File: src/rtl/register_file.sv
// register_file: 32x64 register file, two combinational read ports, falling-edge write, XZR hardwired to zero
module register_file #(
    parameter int DATA_W   = 64,
    parameter int ADDR_W   = 5,
    parameter int ZERO_REG = 31
) (
    input  logic              Clk,
    input  logic              Reset,
    input  logic [DATA_W-1:0] BusW,
    input  logic [ADDR_W-1:0] RW,
    input  logic              RegWr,
    input  logic [ADDR_W-1:0] RA,
    input  logic [ADDR_W-1:0] RB,
    output logic [DATA_W-1:0] BusA,
    output logic [DATA_W-1:0] BusB
);
    localparam int N = 2 ** ADDR_W;
    localparam logic [ADDR_W-1:0] ZR = ADDR_W'(ZERO_REG);
    logic [DATA_W-1:0] r_mem [N];
    logic              w_we;
    assign w_we = RegWr && (RW != ZR);
    // Falling-edge write so results land mid-cycle; reset clears every entry at once
    always_ff @(negedge Clk or posedge Reset) begin
        if (Reset) begin
            for (int i = 0; i < N; i++) r_mem[i] <= '0;
        end else if (w_we) begin
            r_mem[RW] <= BusW;
        end
    end
    // Combinational reads with no write bypass; XZR always reads zero
    always_comb begin
        BusA = (RA == ZR) ? '0 : r_mem[RA];
        BusB = (RB == ZR) ? '0 : r_mem[RB];
    end
endmodule

File: config.mk
export PLATFORM = ihp-sg13g2
export DESIGN_NAME = register_file
export DESIGN_NICKNAME = d
export VERILOG_FILES = /design/src/rtl/register_file.sv
export SDC_FILE = /design/constraint.sdc
export NUM_CORES = 2
export LEC_CHECK = 0
export BUFFER_PORTS_ARGS = -buffer_cell sg13g2_buf_2
export CORE_UTILIZATION = 55
export CTS_CLUSTER_SIZE = 7
export DETAILED_ROUTE_END_ITERATION = 16
export PLACE_DENSITY_LB_ADDON = 0.08
export SYNTH_ARGS = -nofsm -noshare
export SYNTH_HDL_FRONTEND = slang
export SYNTH_SLANG_ARGS = --single-unit
File: constraint.sdc
create_clock -name Clk -period 86.2 [get_ports Clk]
set_clock_uncertainty 0.15 [all_clocks]
set_input_delay 8.62 -clock Clk [delete_from_list [all_inputs] [get_ports Clk]]
set_output_delay 8.62 -clock Clk [all_outputs]
set_load 0.01 [all_outputs]
==> impl_metrics.ini <==
[place]
portBuffers = 209
place_hpwl_mm = 387.6
gp_congestion = 0.4983

[clocking]
ctsHoldBuffers = 0
clk_latency_ns = 0.48
cts_resized = 0
clk_pin_slew_ns = 0.02
cts_made_buffers = 365
htree_levels = 6
cts_sinks = 1984
cts_root_buf = buf_16
cts_tree = built
post-cts-setup-buffer-count = 0
cts_max_path_buffers = 4

[power]
power.share.clock_pct = 38.6
total_power_w = 0.003156
swShare_pct = 22.24
combPwrFrac_pct = 11.4
seq_power_share_pct = 50.0
p_leak_nw = 9926
switching_power_w = 0.0007020
p_int_w = 0.002444
ir_worst_vdd_uv = 230.2
p_per_area_mw_per_mm2 = 13.89

[synth]
synth-seq-area-share_pct = 48.90
synthesis.area_mm2 = 0.1988
syn_area_per_cell_um2 = 26.31
synth-seq-cells = 1984
synth.distinct_cells = 31
syn_nets = 7638
postSynthCellCount = 7556
yosys_warnings = 1

[critical_path]
cp_slowest_cell = buf_1
worstSetupPathDepth = 13
worstPathMaxFanout = 8
cp_slowest_stage_delay_ns = 0.29
crit_buf_inv = 13
crit_path_frequent_cell = buf_1
path_cells = buf_2 -> inv_1 -> buf_1 -> buf_1 -> buf_1 -> buf_1 -> buf_1 -> buf_1 -> buf_1 -> buf_1 -> buf_1 -> buf_1 -> buf_1
r2r_cells = 1
rrSetupSlack_ns = 85.52
crit_type = in2async
critPathCaptureType = asynchronous set/reset pin
critPathLaunchType = input port
cpLargestDelayFamily = buffers and inverters
crit_required_ns = 43.26
arrival_ns = 11.53

[layout]
largest_reg_flops = 1984
nNetsFinal = 10710
syn2layout_area_growth_pct = 14.29
top_regs = r_mem x1984
n_fill_cell = 16540
seqCellArea_mm2 = 0.09719
drive_gt1_share_pct = 6.065
multi_input_area_mm2 = 0.08846
regMostFlops = r_mem

[floorplanning]
die_area_mm2 = 0.4047
start_util_pct = 55.43
row_count = 158
die_h_um = 636.2
pin_count = 210
die_w_um = 636.2
tap_cells = 0
coreArea_mm2 = 0.3586

[min_path]
min_delay_path_depth = 1
hold_path.class = reg2reg

[sta]
drv_slew = 0
relSlewSlack_pct = 31.03
drv_fanout = 2
setup_tns_ns = 0
tightest_slew_ns = 1.729
rsz0062_at_grt = false
setup_violations = 0
whs_ns = 0.1764
hold_viol = 0

[route]
drc = 0
drt_iter0_drc = 6086
wl_metal2_mm = 266.5
ant_nets = 0
detail_route.wl_per_cell_um = 50.64
vias = 79230
wl_metal3_mm = 246.2
first_pass_iters = 5
vias_per_cell = 7.421
wl_mm = 540.6
metal4_length_mm = 26.56

[global_routing]
track_usage_pct = 16.63
grt_pass1_wl_mm = 751.9
grt_pass1_vias = 79930
grt_antenna_before_repair = 7
grt_max_degree = 17
grt_overflow_total = 0

[run_status]
status = finished, violations left
violations = max-fanout violations

[flow_run]
max-cap-violations = 0
==> metal layers <==
layer	part of all wire [%]	up-vias	GRT usage, %
Metal1	-	37320	-
Metal2	49	39040	39.04
Metal3	46	2779	27.32
Metal4	4.9	87	1.069
Metal5	0.25	-	0.09395
==> synthesized netlist by cell type <==
cell type / instances / area (um^2)
dfrbpq_1: 1984 / 97190
inv_1: 9 / 48.99
a21o_1: 7 / 88.91
nand3_1: 53 / 480.8
nor3_2: 3 / 48.99
mux4_1: 843 / 32120
nor2_2: 12 / 130.6
buf_2: 164 / 1488
mux2_1: 2376 / 43110
nor4_1: 17 / 185.1
and4_1: 2 / 29.03
nand2_2: 13 / 141.5
buf_16: 6 / 272.2
nor2b_1: 39 / 353.8
and2_1: 53 / 480.8
nor3_1: 47 / 426.4
buf_4: 221 / 3208
inv_2: 4 / 29.03
nor2b_2: 4 / 50.80
or2_1: 15 / 136.1
buf_1: 286 / 2076
buf_8: 255 / 6015
nand2b_1: 83 / 753.0
a22oi_1: 183 / 1985
nor2_1: 118 / 856.4
a221oi_1: 109 / 1582
nand2_1: 233 / 1691
o21ai_1: 262 / 2377
a21oi_1: 149 / 1352
nand4_1: 3 / 32.66
or3_1: 3 / 38.10
==> final timing paths <==
| check | startpoint | endpoint |
|---|---|---|
| max in group Clk | RegWr | r_mem[2001] |
| min in group asynchronous | Reset | r_mem[1428] |
| setup / recovery | Reset | r_mem[1851] |
| hold / removal | r_mem[811] | r_mem[811] |
| hold reg to reg | r_mem[811] | r_mem[811] |
| setup reg to reg | r_mem[173] | r_mem[173] |
==> cell usage in the layout, fill, tap and decap left out, types with 47 or more instances in the layout <==
| cell | n |
|---|---|
| buf_2 | 209 |
| mux2_1 | 2376 |
| nand2b_1 | 83 |
| dfrbpq_1 | 1984 |
| a21oi_1 | 149 |
| mux4_1 | 843 |
| nand3_1 | 53 |
| inv_1 | 1992 |
| nor2_1 | 118 |
| o21ai_1 | 262 |
| a22oi_1 | 183 |
| nor3_1 | 47 |
| a221oi_1 | 109 |
| and2_1 | 53 |
| buf_1 | 1449 |
| nand2_1 | 233 |
| buf_16 | 401 |
==> power groups by stage <==
| stage | clock network [W] | registers [W] | logic (W) |
|---|---|---|---|
| floorplan | 0.0000983 | 0.00172 | 0.000283 |
| global placement | 0.0000983 | 0.00158 | 0.000353 |
| detailed placement | 0.0000983 | 0.00158 | 0.000355 |
| CTS | 0.00119 | 0.00157 | 0.000359 |
| global route | 0.00128 | 0.00159 | 0.000385 |
| finish | 0.00122 | 0.00158 | 0.000361 |
==> per-stage QoR <==
stage	cells	area, um^2	util, %	setup slack, ns
2_1_floorplan	7556	198800	-	0.9590
3_3_place_gp	8282	198100	55.25	31.25
3_5_place_dp	8282	198100	55.25	31.23
4_1_cts	10670	227100	63.33	31.89
5_1_grt	10670	227100	63.33	31.68
6_report	10680	227200	63.35	31.73
==> kinds of logic after synthesis <==
family	share of synthesized area, %
compound gates	3.715
flops	48.90
simple gates	2.935
buf+inv	6.608
mux	37.85
==> final cells by class <==
class	instances	share of cell area, %
sequential	1984	42.78
clock inverter	1985	4.758
multi-input combinational	4627	38.94
antenna	9	0.02156
timing repair buffer	1658	5.464
inverter	12	0.03195
clock buffer	401	8.006
(Power assumes the default switching activity.)
